`src/rtl/candidate_row_assembler.sv`:
```
// ============================================================================
// candidate_row_assembler: packs index tuples into a J-slot candidate row.
// Optional row counter via `CAND_ROW_COUNT_EN.   Rev 1.0
// ============================================================================
`default_nettype none

module candidate_row_assembler #(
  parameter int J = 14,
  parameter int A = 4,
  localparam int J_WIDTH = $clog2(J) + 1
) (
  input  logic               clk,
  input  logic               rst,
  input  logic               index_in_tvalid,
  output logic               index_in_tready,
  input  logic [J_WIDTH-1:0] col_idx1,
  input  logic [J_WIDTH-1:0] col_idx2,
  input  logic [J_WIDTH-1:0] row_idx,
  input  logic               index_in_tlast,
  output logic [J*64-1:0]    candidate_row,
  output logic               candidate_row_tvalid,
  input  logic               candidate_row_tready,
  output logic               candidate_row_tlast,
  output logic               range_err
`ifdef CAND_ROW_COUNT_EN
  ,
  output logic [15:0]        row_count
`endif
);

  localparam logic [J_WIDTH-1:0] LAST_POS = J_WIDTH'(J - 1);
  localparam logic [J_WIDTH-1:0] J_LIM    = J_WIDTH'(J);

  typedef enum logic [0:0] {
    FILL = 1'b0,
    HOLD = 1'b1
  } state_e;

  state_e             state_q, state_d;
  logic [J_WIDTH-1:0] pos_q;
  logic [63:0]        slot_q [J];
  logic               tlast_q;
  logic               err_q;
  logic               tuple_acc;
  logic               row_acc;
  logic               row_done;
  logic               idx_bad;
  logic [63:0]        entry;

  always_ff @(posedge clk) begin
    if (rst) begin
      state_q <= FILL;
    end else begin
      state_q <= state_d;
    end
  end

  always_comb begin
    state_d         = state_q;
    index_in_tready = 1'b0;
    tuple_acc       = 1'b0;
    row_acc         = 1'b0;
    row_done        = 1'b0;
    case (state_q)
      FILL: begin
        index_in_tready = !rst;
        tuple_acc       = index_in_tvalid && !rst;
        row_done        = tuple_acc && ((pos_q == LAST_POS) || index_in_tlast);
        if (row_done) state_d = HOLD;
      end
      HOLD: begin
        row_acc = candidate_row_tready && !rst;
        if (candidate_row_tready) state_d = FILL;
      end
      default: state_d = FILL;
    endcase
  end

  // Fields sit at fixed byte offsets so downstream decode is independent of J.
  always_comb begin
    entry                  = '0;
    entry[0 +: J_WIDTH]    = col_idx1;
    entry[8 +: J_WIDTH]    = col_idx2;
    entry[16 +: J_WIDTH]   = row_idx;
    entry[63]              = 1'b1;
  end

  assign idx_bad = (col_idx1 >= J_LIM) || (col_idx2 >= J_LIM) || (row_idx >= J_LIM);

  always_ff @(posedge clk) begin
    if (rst) begin
      pos_q   <= '0;
      tlast_q <= 1'b0;
      err_q   <= 1'b0;
      for (int k = 0; k < J; k++) slot_q[k] <= '0;
    end else begin
      if (tuple_acc) begin
        for (int k = 0; k < J; k++) begin
          if (pos_q == J_WIDTH'(k)) slot_q[k] <= entry;
        end
        pos_q <= pos_q + 1'b1;
        if (idx_bad) err_q <= 1'b1;
        if (row_done) tlast_q <= index_in_tlast;
      end
      if (row_acc) begin
        pos_q   <= '0;
        tlast_q <= 1'b0;
        for (int k = 0; k < J; k++) slot_q[k] <= '0;
      end
    end
  end

  for (genvar k = 0; k < J; k++) begin : g_slot
    assign candidate_row[64*k +: 64] = slot_q[k];
  end

  assign candidate_row_tvalid = (state_q == HOLD);
  assign candidate_row_tlast  = tlast_q;
  assign range_err            = err_q;

`ifdef CAND_ROW_COUNT_EN
  logic [15:0] row_count_q;

  always_ff @(posedge clk) begin
    if (rst) begin
      row_count_q <= '0;
    end else if (row_acc) begin
      row_count_q <= row_count_q + 16'd1;
    end
  end

  assign row_count = row_count_q;
`endif

endmodule

`default_nettype wire

```
`config.mk`:
```
export PLATFORM = ihp-sg13g2
export DESIGN_NAME = candidate_row_assembler
export DESIGN_NICKNAME = d
export VERILOG_FILES = /design/src/rtl/candidate_row_assembler.sv
export SDC_FILE = /design/constraint.sdc
export NUM_CORES = 1
export LEC_CHECK = 0
export ABC_CLOCK_PERIOD_IN_PS = 1300
export CAP_MARGIN = 20
export CORE_AREA = 30 30 284 287
export DETAILED_ROUTE_END_ITERATION = 7
export DIE_AREA = 0 0 314 317
export DONT_BUFFER_PORTS = 1
export RECOVER_POWER = 50
export SLEW_MARGIN = 20
export SYNTH_ARGS = -nofsm -noshare
export SYNTH_HDL_FRONTEND = slang
export SYNTH_SLANG_ARGS = --single-unit
```
`constraint.sdc`:
```
create_clock -name clk -period 1.3 [get_ports clk]
set_input_delay 0.195 -clock clk [delete_from_list [all_inputs] [get_ports clk]]
set_output_delay 0.195 -clock clk [all_outputs]
set_load 0.01 [all_outputs]
```
-- Yosys cells after proc, flatten, opt, wreduce, memory -nomap -nowiden
Memories as Yosys holds them, arrays and structs flattened.
Index checks and enable logic that the tools add are counted.
- register bits after elaboration: 8
- latch bits: 0
- memory bits (writable): 224
- bits in read-only memories: 0
- bits of input ports: 20
- output and inout bits: 900
- word-level logic and storage cells: 158
- memories: 1
- $add $sub $neg: 1
- multiply operators: 0
- divide/modulo/power cells: 0
- $lt $le $gt $ge: 3
- eq/ne operators: 13
- shifts and indexed selects: 0
- multiplexer cells: 96
- bitwise logic cells: 29
- reduce and logical (&&, ||, !) cells: 11
- memory list (name ; words ; width ; rd ports ; clocked after Yosys merged registers in ; write ports ; RTL line ; source):
    slot_q ; 14 ; 16 ; 14 ; 0 ; 14 ; 41 ; logic [63:0] slot_q [J];
- operators by type and width (kind ; count):
    two-way mux 16 bit ; 28
    two-way mux 1 bit ; 67
    equality test 5 x 4 -> 1 bit (second input constant) ; 6
    OR 1 bit ; 28
    equality test 5 x 3 -> 1 bit (second input constant) ; 4
    greater-or-equal comparator 5 x 4 -> 1 bit (second input constant) ; 3
    equality test 5 x 2 -> 1 bit (second input constant) ; 2
    adder 5 x 1 -> 5 bit (second input constant) ; 1
    equality test 5 x 1 -> 1 bit (second input constant) ; 1
    logical NOT 5 bit ; 1
    AND reduction 2 bit ; 2
    logical AND 1 bit ; 3
    logical OR 1 bit ; 3
    case mux 1 bit (2 select lines) ; 1
    OR reduction 2 bit ; 1
    logical NOT 1 bit ; 1
    NOT 1 bit ; 1

-- Depth between registers and ports, before layout
Gate-level depths: netlist (run 1).
- depth in word-level cells: 8
- mapped depth: 9
- depth with buffers taken out: 4

-- Least setup slack after synthesis (run 1)
Ideal clock, no wire load.
- path kind: register -> register
- start point: register pos_q[0]
- end point: memory slot_q[0][105] (netlist bit)
- library setup time: 0.122 ns
- arrival time: 1.078 ns
- required time: 1.178 ns
- path slack: 0.100 ns
- cell stages (with the launch flop): 10
- path buffers: 5
- clock period less this slack: 1.200 ns
- cell sequence: dfrbpq_1 > buf_8 > or2_1 > buf_2 > nor4_2 > buf_4 > nor2b_2 > buf_8 > buf_8 > mux2_1
- RTL lines (what ; RTL line ; source):
    start: declaration ; 40 ; logic [J_WIDTH-1:0] pos_q;
    start signal: assignment ; 101 ; pos_q <= pos_q + 1'b1;
    end: declaration ; 41 ;

==> summary.txt, run 1 <==
Rows -> 67
CTS buffer count -> 38
max-cap violations -> 0
Slew Viols, Final -> 0
final period utilization -> 0.938
largest net degree at the start of global routing -> 15
launch point of the worst path -> pos_q[4]$_SDFFE_PP0P_
reg2reg end -> slot_q[0][34]$_SDFFCE_PN0P_
hold depth -> 2
Max clock buf depth -> 3
Layout fillers -> 3726
DP Wirelength -> 73.2 mm
clk_skew -> 0.0105 ns
final non-filler cell total -> 1985
combinational family with the most area after synthesis -> buffers and inverters
r2r worst-path depth -> 7
Worst setup SP type -> flip-flop
Final Hold Fails -> 0
Area Growth Syn to Fin -> 18.1%
WP data required -> 1.45 ns
xor and xnor fraction of the mapped netlist area -> 0.00121
area leader, netlist -> dfrbpq_1
effective utilization at floorplan -> 0.374
Reg clk slew, reported paths -> 0.03 ns
synth unique cells -> 32
flops & latches, synth -> 232
Placer Congestion -> 0.773
synth cell count leaders -> buf_1, dfrbpq_1, and2_1, nand2_1, mux2_1
vias in the first global route -> 9646
RSZ-0062 raised after global routing -> false
worst r2r src -> pos_q[4]$_SDFFE_PP0P_
DR iter-0 viols -> 489
Core Footprint -> 64200 sq um
Die ar. -> 99500 sq um
first-pass GRT wire length -> 111 mm
Post-Place Cells -> 1909
Fmax -> 820 MHz
final setup vio count -> 0
Buffers on Ports -> 0
Ports -> 920
GRT Total Usage -> 0.109
P per Cell Area -> 608 nW/um^2
nets -> 1987
critical setup path kind -> flip-flop to flip-flop
type of the worst min-delay path -> input port to flip-flop
HP Start -> row_idx[2]
relative slew slack -> 0.892
outcome -> finished clean
Routed Antenna Nets -> 0
Syn. warnings -> 2
pins over their fanout limit -> 0
Pwr Total -> 17.2 mW
CP max FO -> 8
top cell type's share of synthesized area -> 0.473
R2R setup slack -> 0.08 ns
CTS H-tree lvls -> 3
P_sw -> 3.19 mW
part of the power in combinational logic -> 0.066
most common cell in the netlist -> buf_1
post-synthesis simple-gate area fraction -> 0.139
Avg Vias per Cell -> 4.63
initial antenna violation count -> 2
LEAKAGE -> 2390 nW
CP endpoint kind -> flip-flop
min cycle time layout -> 1.22 ns
# Taps -> 0
clock sink count -> 232
top cells by area, synth -> dfrbpq_1, buf_1, mux2_1, and2_1, o21ai_1
dpl ws -> -0.121 ns
Syn Area/Cell -> 14.6 sq um
DRC errors left -> 0
share of layout cells above drive strength 1 -> 0.0691
Compound-Gate Fraction of Synth Area -> 0.0478
peak supply drop -> 7.82 mV
grt ovf -> 0
Seq/Total Area, Yosys -> 0.473
Hold Crit Endpoint -> slot_q[0][12]$_SDFFCE_PN0P_
clock share of power -> 0.363
CTS root buffer -> buf_8
Flop pwr share -> 0.571
cell internal pwr -> 14.0 mW
top_reg_cell synth -> dfrbpq_1
Die W -> 314 um
CTS tree -> done
switching share of power -> 0.185
DRT Wirelength -> 86.3 mm
final worst slack -> 0.0808 ns
TNS Setup -> 0 ns
crit path DAT -> 1.37 ns
TritonRoute pass-1 iters -> 4
WL per Instance -> 43.5 um
mux contribution to synthesized area -> 0.0884
Slew @ Worst Pin -> 0.270 ns
later-pin clock latency in the skew report -> 0.29 ns
synthesized instance count -> 1644
Cell Area, Synth -> 24000 sq um
Die Y -> 317 um
routed via count -> 9195
## cell usage in the layout (no fill, tap or decap), types with 5 or more instances in the layout
master,n
and2_1,141
a21oi_1,13
buf_1,70
antennanp,17
dlygate4sd3_1,17
inv_1,7
buf_2,35
buf_16,33
mux2_1,117
dfrbpq_1,231
o21ai_1,99
tielo,672
a21o_1,7
nand2_1,120
nor2_2,5
nor2_1,10
buf_4,11
tiehi,232
buf_8,37
nor4_2,6
nand3_1,70
## logic make-up after synthesis
| logic type | after synthesis |
|---|---|
| flops | 232 |
| mux | 117 |
| compound gates | 123 |
| buf+inv | 789 |
| simple gates | 379 |
| other cells | 2 |
| xor+xnor | 2 |
## layer usage
layer   track usage  routed length (um)  vias to the layer above
Metal5      0.00120                 390                        -
Metal4      0.00472                2090                       26
Metal3        0.176               39800                      223
Metal2        0.260               44100                     4424
Metal1            -                   -                     4522
## state kept, by name (all words and copies together), names as in the netlist
name / count
candidate_row_tlast: 1
candidate_row_tvalid: 1
slot_q: 224
range_err: 1
pos_q: 5
## repair_timing
item,in CTS,in global routing
endpoints found under the setup margin,74,79
hold buffers,13,4
gates cloned,0,0
pin swaps,0,1
resized for setup,3,9
setup buffers,0,1
endpoints found under the hold margin,14,5
## metrics by stage
step	utilization	instance area [sq um]	hold WS (ns)
floorplan	-	30600	0.287
global placement	0.409	26200	0.260
detailed placement	0.409	26300	0.266
CTS	0.438	28100	0.00111
global route	0.440	28300	0.0000699
finish	0.442	28300	0.00631
## worst max-delay path, cell delays in order (launching register included)
cell and delay (ns):
dfrbpq_1 0.18, buf_1 0.09, or4_1 0.24, nor4_2 0.15
buf_8 0.14, buf_2 0.13, nand2_1 0.08, o21ai_1 0.06
## power groups by stage
stage | logic (mW) | registers, mW | clock network [mW]
final | 1.13 | 9.83 | 6.25
after global routing | 1.25 | 9.84 | 6.57
after CTS | 0.845 | 9.83 | 6.32
after floorplan | 1.09 | 9.88 | 0
after global placement | 0.803 | 9.91 | 0
after detailed placement | 0.812 | 9.91 | 0
## how the worst max path moves through the flow
stage                                   endpoint  slack, ns
floorplan           slot_q[0][105]$_SDFFCE_PN0P_        0.1
CTS                   slot_q[1][19]$_SDFFE_PP0P_      0.008
finish               slot_q[0][34]$_SDFFCE_PN0P_       0.08
global placement      slot_q[1][76]$_SDFFE_PP0P_      -0.03
global route         slot_q[0][34]$_SDFFCE_PN0P_     0.0002
detailed placement   slot_q[0][96]$_SDFFCE_PN0P_      -0.12
## cell type report
class	count	area (sq um)	share of cell area
repair buffers	162	1970	0.0695
multi-input cells	621	6640	0.234
diodes	17	92.5	0.00326
clock buffers	41	1660	0.0587
tie cells	904	6560	0.231
flip-flops and latches	232	11400	0.401
inverters	8	45.4	0.00160
(Power assumes the default switching activity.)
==> run 2: changes to the inputs <==
SETUP_SLACK_MARGIN = 0.15   (was unset)
==> summary.txt, run 2 (synthesized netlist as in run 1, its figures left out) <==
largest net degree at the start of global routing -> 15
CTS tree -> done
Avg Vias per Cell -> 4.61
clk_skew -> 0.0117 ns
share of layout cells above drive strength 1 -> 0.106
LEAKAGE -> 2370 nW
max FFs per register -> 224
CTS buffer count -> 38
Core Footprint -> 64200 sq um
Final Hold Fails -> 0
WL per Instance -> 43.3 um
CP cell instances -> buf_2 > or4_1 > nor4_2 > buf_8 > buf_8 > buf_16 > nand2_2 > o21ai_1
DR iter-0 viols -> 486
final period utilization -> 0.934
nets -> 2018
outcome -> finished clean
critical setup path kind -> flip-flop to flip-flop
final setup vio count -> 0
Buffers on Ports -> 0
DRC errors left -> 0
# Taps -> 0
CP peak stage delay -> 0.24 ns
Critical Path Slowest Stage Cell -> or4_1
RSZ-0062 raised after global routing -> true
pins over their fanout limit -> 0
CTS root buffer -> buf_8
commonest non-fill, non-tap cells in the layout -> tielo, tiehi, dfrbpq_1, and2_1, mux2_1
Rows -> 67
crit path DAT -> 1.36 ns
fin util -> 0.460
max-cap violations -> 0
CP endpoint kind -> flip-flop
TNS Setup -> 0 ns
type of the worst min-delay path -> input port to flip-flop
Area Growth Syn to Fin -> 23.1%
peak supply drop -> 21.3 mV
Max clock buf depth -> 3
biggest regs -> slot_q: 224 flops, pos_q: 5 flops
CTS H-tree lvls -> 3
grt Metal2 use -> 0.253
commonest non-fill, non-tap cell in the layout -> tielo
Worst setup SP type -> flip-flop
relative slew slack -> 0.897
Ports -> 920
grt ovf -> 0
dpl ws -> -0.230 ns
global route hottest layer -> Metal2
min cycle time layout -> 1.21 ns
final worst slack -> 0.0855 ns
Reg clk slew, reported paths -> 0.03 ns
post-route cell area -> 29500 sq um
Die ar. -> 99500 sq um
CP max FO -> 8
GR Util Metal4 -> 0.00796
effective utilization at floorplan -> 0.374
Metal3 usage -> 0.183
WP data required -> 1.44 ns
DRT Wirelength -> 87.3 mm
Slew @ Worst Pin -> 0.258 ns
Biggest register -> slot_q
Routed Antenna Nets -> 0
Slew Viols, Final -> 0
Die Y -> 317 um
Placer Congestion -> 0.766
later-pin clock latency in the skew report -> 0.29 ns
DP Wirelength -> 73.5 mm
initial antenna violation count -> 2
CP dominant cell by count -> buf_8
Fmax -> 823 MHz
P per Cell Area -> 586 nW/um^2
clock sink count -> 232
Die W -> 314 um
vias in the first global route -> 9764
Pwr Total -> 17.3 mW
first-pass GRT wire length -> 111 mm
GRT Total Usage -> 0.109
DP Area -> 26200 sq um
TritonRoute pass-1 iters -> 4
routed via count -> 9296
run 2: changes by cell type in the layout (fill, tap and decap cells not counted), moves of 2 or more:
cell	delta
buf_8	+32
nand2_1	-23
nand2_2	+23
buf_16	+12
and2_1	-9
and2_2	+9
dlygate4sd3_1	-9
buf_4	-6
dfrbpq_1	-3
dfrbpq_2	+3
buf_1	+2
run 2: layout make-up:
type                            count  area (sq um)
Tie cell                          904          6560
Inverter                            8          49.0
Fill cell                        3576         34600
Clock buffer                       41          1660
Sequential cell                   232         11400
Antenna cell                       18          98.0
Multi-Input combinational cell    621          6750
Timing Repair Buffer              193          3050
run 2: what timing repair did:
item                       in CTS  in global routing
gates resized for setup        49                100
hold buffers                    7                  1
pin swaps                      12                 43
hold endpoints to repair        8                  1
setup endpoints to repair     189                213
setup buffers                  26                 20
run 2: per-stage QoR:
step | cells | hold slack [ns]
final | 2017 | 0.00314
after global routing | 2009 | 0.00476
after CTS | 1978 | 0.00168
after detailed placement | 1904 | 0.266
after global placement | 1903 | 0.260
after floorplan | 2546 | 0.287
run 2: critical path: cells and delay by family, from the launching register on:
| kind | cells | cell delay, ns |
|---|---|---|
| AOI/OAI and AO/OA | 1 | 0.06 |
| and+or+nand+nor | 3 | 0.43 |
| DFF | 1 | 0.19 |
| buffers and inverters | 4 | 0.38 |
run 2: worst paths after layout:
check,cells after the start,slack (ns),from,to
worst max-delay path,8,0.09,pos_q[0]$_SDFFE_PP0P_,slot_q[0][6]$_SDFFCE_PN0P_
worst min-delay path,2,0.003,col_idx2[3],slot_q[0][8]$_SDFFCE_PN0P_
worst max register to register,8,0.09,pos_q[0]$_SDFFE_PP0P_,slot_q[0][6]$_SDFFCE_PN0P_
worst min register to register,2,0.34,slot_q[0][37]$_SDFFCE_PN0P_,slot_q[0][37]$_SDFFCE_PN0P_
run 2: layer usage:
metal / up-vias / routed length, um
Metal5: - / 243
Metal2: 4446 / 43900
Metal4: 26 / 2460
Metal3: 223 / 40700
Metal1: 4601 / -
run 2: power breakdown:
group | total, mW | switching (mW) | internal (mW)
Sequential | 9.84 | 0.0670 | 9.77
Combinational | 1.20 | 0.960 | 0.244
Clock | 6.28 | 2.20 | 4.08
Total | 17.3 | 3.22 | 14.1
==> run 3: changes to the inputs <==
--- a/constraint.sdc
+++ b/constraint.sdc
@@ -3,2 +3,2 @@
 set_output_delay 0.195 -clock clk [all_outputs]
-set_load 0.01 [all_outputs]
+set_load 0.05 [all_outputs]
==> summary.txt, run 3 (synthesized netlist as in run 1, its figures left out) <==
peak supply drop -> 11.1 mV
Pwr Total -> 19.0 mW
Hold Crit Endpoint -> slot_q[0][2]$_SDFFCE_PN0P_
Area Growth Syn to Fin -> 24.6%
final non-filler cell total -> 2070
Buffers on Ports -> 0
nets -> 2046
type of the worst min-delay path -> input port to flip-flop
CP max FO -> 8
Biggest register -> slot_q
# Taps -> 0
DRT Wirelength -> 88.5 mm
DP Wirelength -> 73.1 mm
grt Metal2 use -> 0.259
relative slew slack -> 0.841
critical setup path kind -> flip-flop to flip-flop
R2R setup slack -> 0.08 ns
worst r2r src -> pos_q[4]$_SDFFE_PP0P_
Die W -> 314 um
effective utilization at floorplan -> 0.374
Layout fillers -> 3598
largest net degree at the start of global routing -> 15
pins over their fanout limit -> 0
first-pass GRT wire length -> 112 mm
CP endpoint kind -> flip-flop
WP data required -> 1.47 ns
TNS Setup -> 0 ns
Die Y -> 317 um
HP Start -> col_idx1[2]
final period utilization -> 0.940
routed via count -> 9417
Final Hold Fails -> 0
Post-Place Cells -> 1920
worst hold margin -> 0.00303 ns
later-pin clock latency in the skew report -> 0.30 ns
CTS tree -> done
Slew @ Worst Pin -> 0.399 ns
Worst setup SP type -> flip-flop
dpl ws -> 0.00448 ns
commonest non-fill, non-tap cell in the layout -> tielo
crit path DAT -> 1.39 ns
GR Util Metal4 -> 0.00455
grt ovf -> 0
clock sink count -> 232
CTS H-tree lvls -> 3
commonest non-fill, non-tap cells in the layout -> tielo, tiehi, dfrbpq_1, and2_1, mux2_1
max-cap violations -> 0
Reg clk slew, reported paths -> 0.03 ns
max FFs per register -> 224
CTS buffer count -> 38
RSZ-0062 raised after global routing -> true
Multi-input gate area -> 6760 sq um
Slew Viols, Final -> 0
final setup vio count -> 0
Core Footprint -> 64200 sq um
TritonRoute pass-1 iters -> 4
GRT Total Usage -> 0.110
sequential cell area -> 11400 sq um
clk_skew -> 0.0107 ns
Ports -> 920
outcome -> finished clean
Max clock buf depth -> 3
Rows -> 67
Placer Congestion -> 0.773
vias in the first global route -> 9806
WL per Instance -> 42.8 um
Fmax -> 819 MHz
DR iter-0 viols -> 538
min cycle time layout -> 1.22 ns
Routed Antenna Nets -> 0
r2r worst-path depth -> 7
hold depth -> 2
DRC errors left -> 0
CTS root buffer -> buf_8
reg2reg end -> slot_q[0][119]$_SDFFCE_PN0P_
Metal3 usage -> 0.182
final worst slack -> 0.0783 ns
share of layout cells above drive strength 1 -> 0.102
Die ar. -> 99500 sq um
P per Cell Area -> 635 nW/um^2
Avg Vias per Cell -> 4.55
global route hottest layer -> Metal2
biggest regs -> slot_q: 224 flops, pos_q: 5 flops
initial antenna violation count -> 4
LEAKAGE -> 2340 nW
==> run 3: cell count changes in the layout (fill, tap and decap cells not counted), sizes merged <==
cell / before / now
antennanp: 18 / 43
buf: 226 / 247
dlygate4sd3: 8 / 15
==> run 3: power by group <==
| group | total [mW] | internal (mW) | switching [mW] |
|---|---|---|---|
| Clock | 6.33 | 4.08 | 2.25 |
| Sequential | 9.93 | 9.77 | 0.165 |
| Combinational | 2.73 | 0.262 | 2.46 |
| Total | 19.0 | 14.1 | 4.88 |
==> run 3: critical path: stages (launching register included) <==
cell      delay (ns)
dfrbpq_2        0.19
nand2b_2        0.12
buf_2           0.09
nor4_2          0.20
nor2b_2         0.17
buf_8           0.09
buf_8           0.08
mux2_1          0.16
==> run 3: routing by layer <==
layer	vias to the layer above	share of wire	wire length [um]
Metal1	4686	-	-
Metal2	4450	0.50	43800
Metal3	257	0.46	41000
Metal4	24	0.039	3480
Metal5	-	0.0026	229
==> run 3: worst max path at each step <==
stage	start	to	slack, ns	cells after the start
after detailed placement	candidate_row_tvalid$_SDFF_PP0_	slot_q[0][10]$_SDFFCE_PN0P_	0.004	7
after CTS	pos_q[4]$_SDFFE_PP0P_	slot_q[1][51]$_SDFFE_PP0P_	0.10	7
final	pos_q[4]$_SDFFE_PP0P_	slot_q[0][119]$_SDFFCE_PN0P_	0.08	7
after floorplan	candidate_row_tvalid$_SDFF_PP0_	pos_q[4]$_SDFFE_PP0P_	0.1	7
after global placement	rst	slot_q[1][77]$_SDFFE_PP0P_	0.01	7
after global routing	candidate_row_tvalid$_SDFF_PP0_	slot_q[0][28]$_SDFFCE_PN0P_	-0.001	6
==> run 3: final cells by class <==
cell class                 instances  area share
antenna                           43     0.00782
clock buffer                      41      0.0556
inverter                           8     0.00164
multi-input combinational        621       0.226
sequential                       232       0.380
tie                              904       0.219
timing repair buffer             221       0.109
==> run 3: per-stage QoR <==
step / cell area [sq um] / utilization
detailed placement: 26200 / 0.408
finish: 29900 / 0.466
global placement: 26200 / 0.408
global route: 29900 / 0.465
floorplan: 30700 / -
CTS: 28400 / 0.442
==> run 3: repair_timing <==
action,4_1_cts,5_1_grt
hold buffers,8,7
endpoints found under the hold margin,10,8
resized for setup,42,129
endpoints found under the setup margin,195,202
setup buffers,18,33
pin swaps,10,41
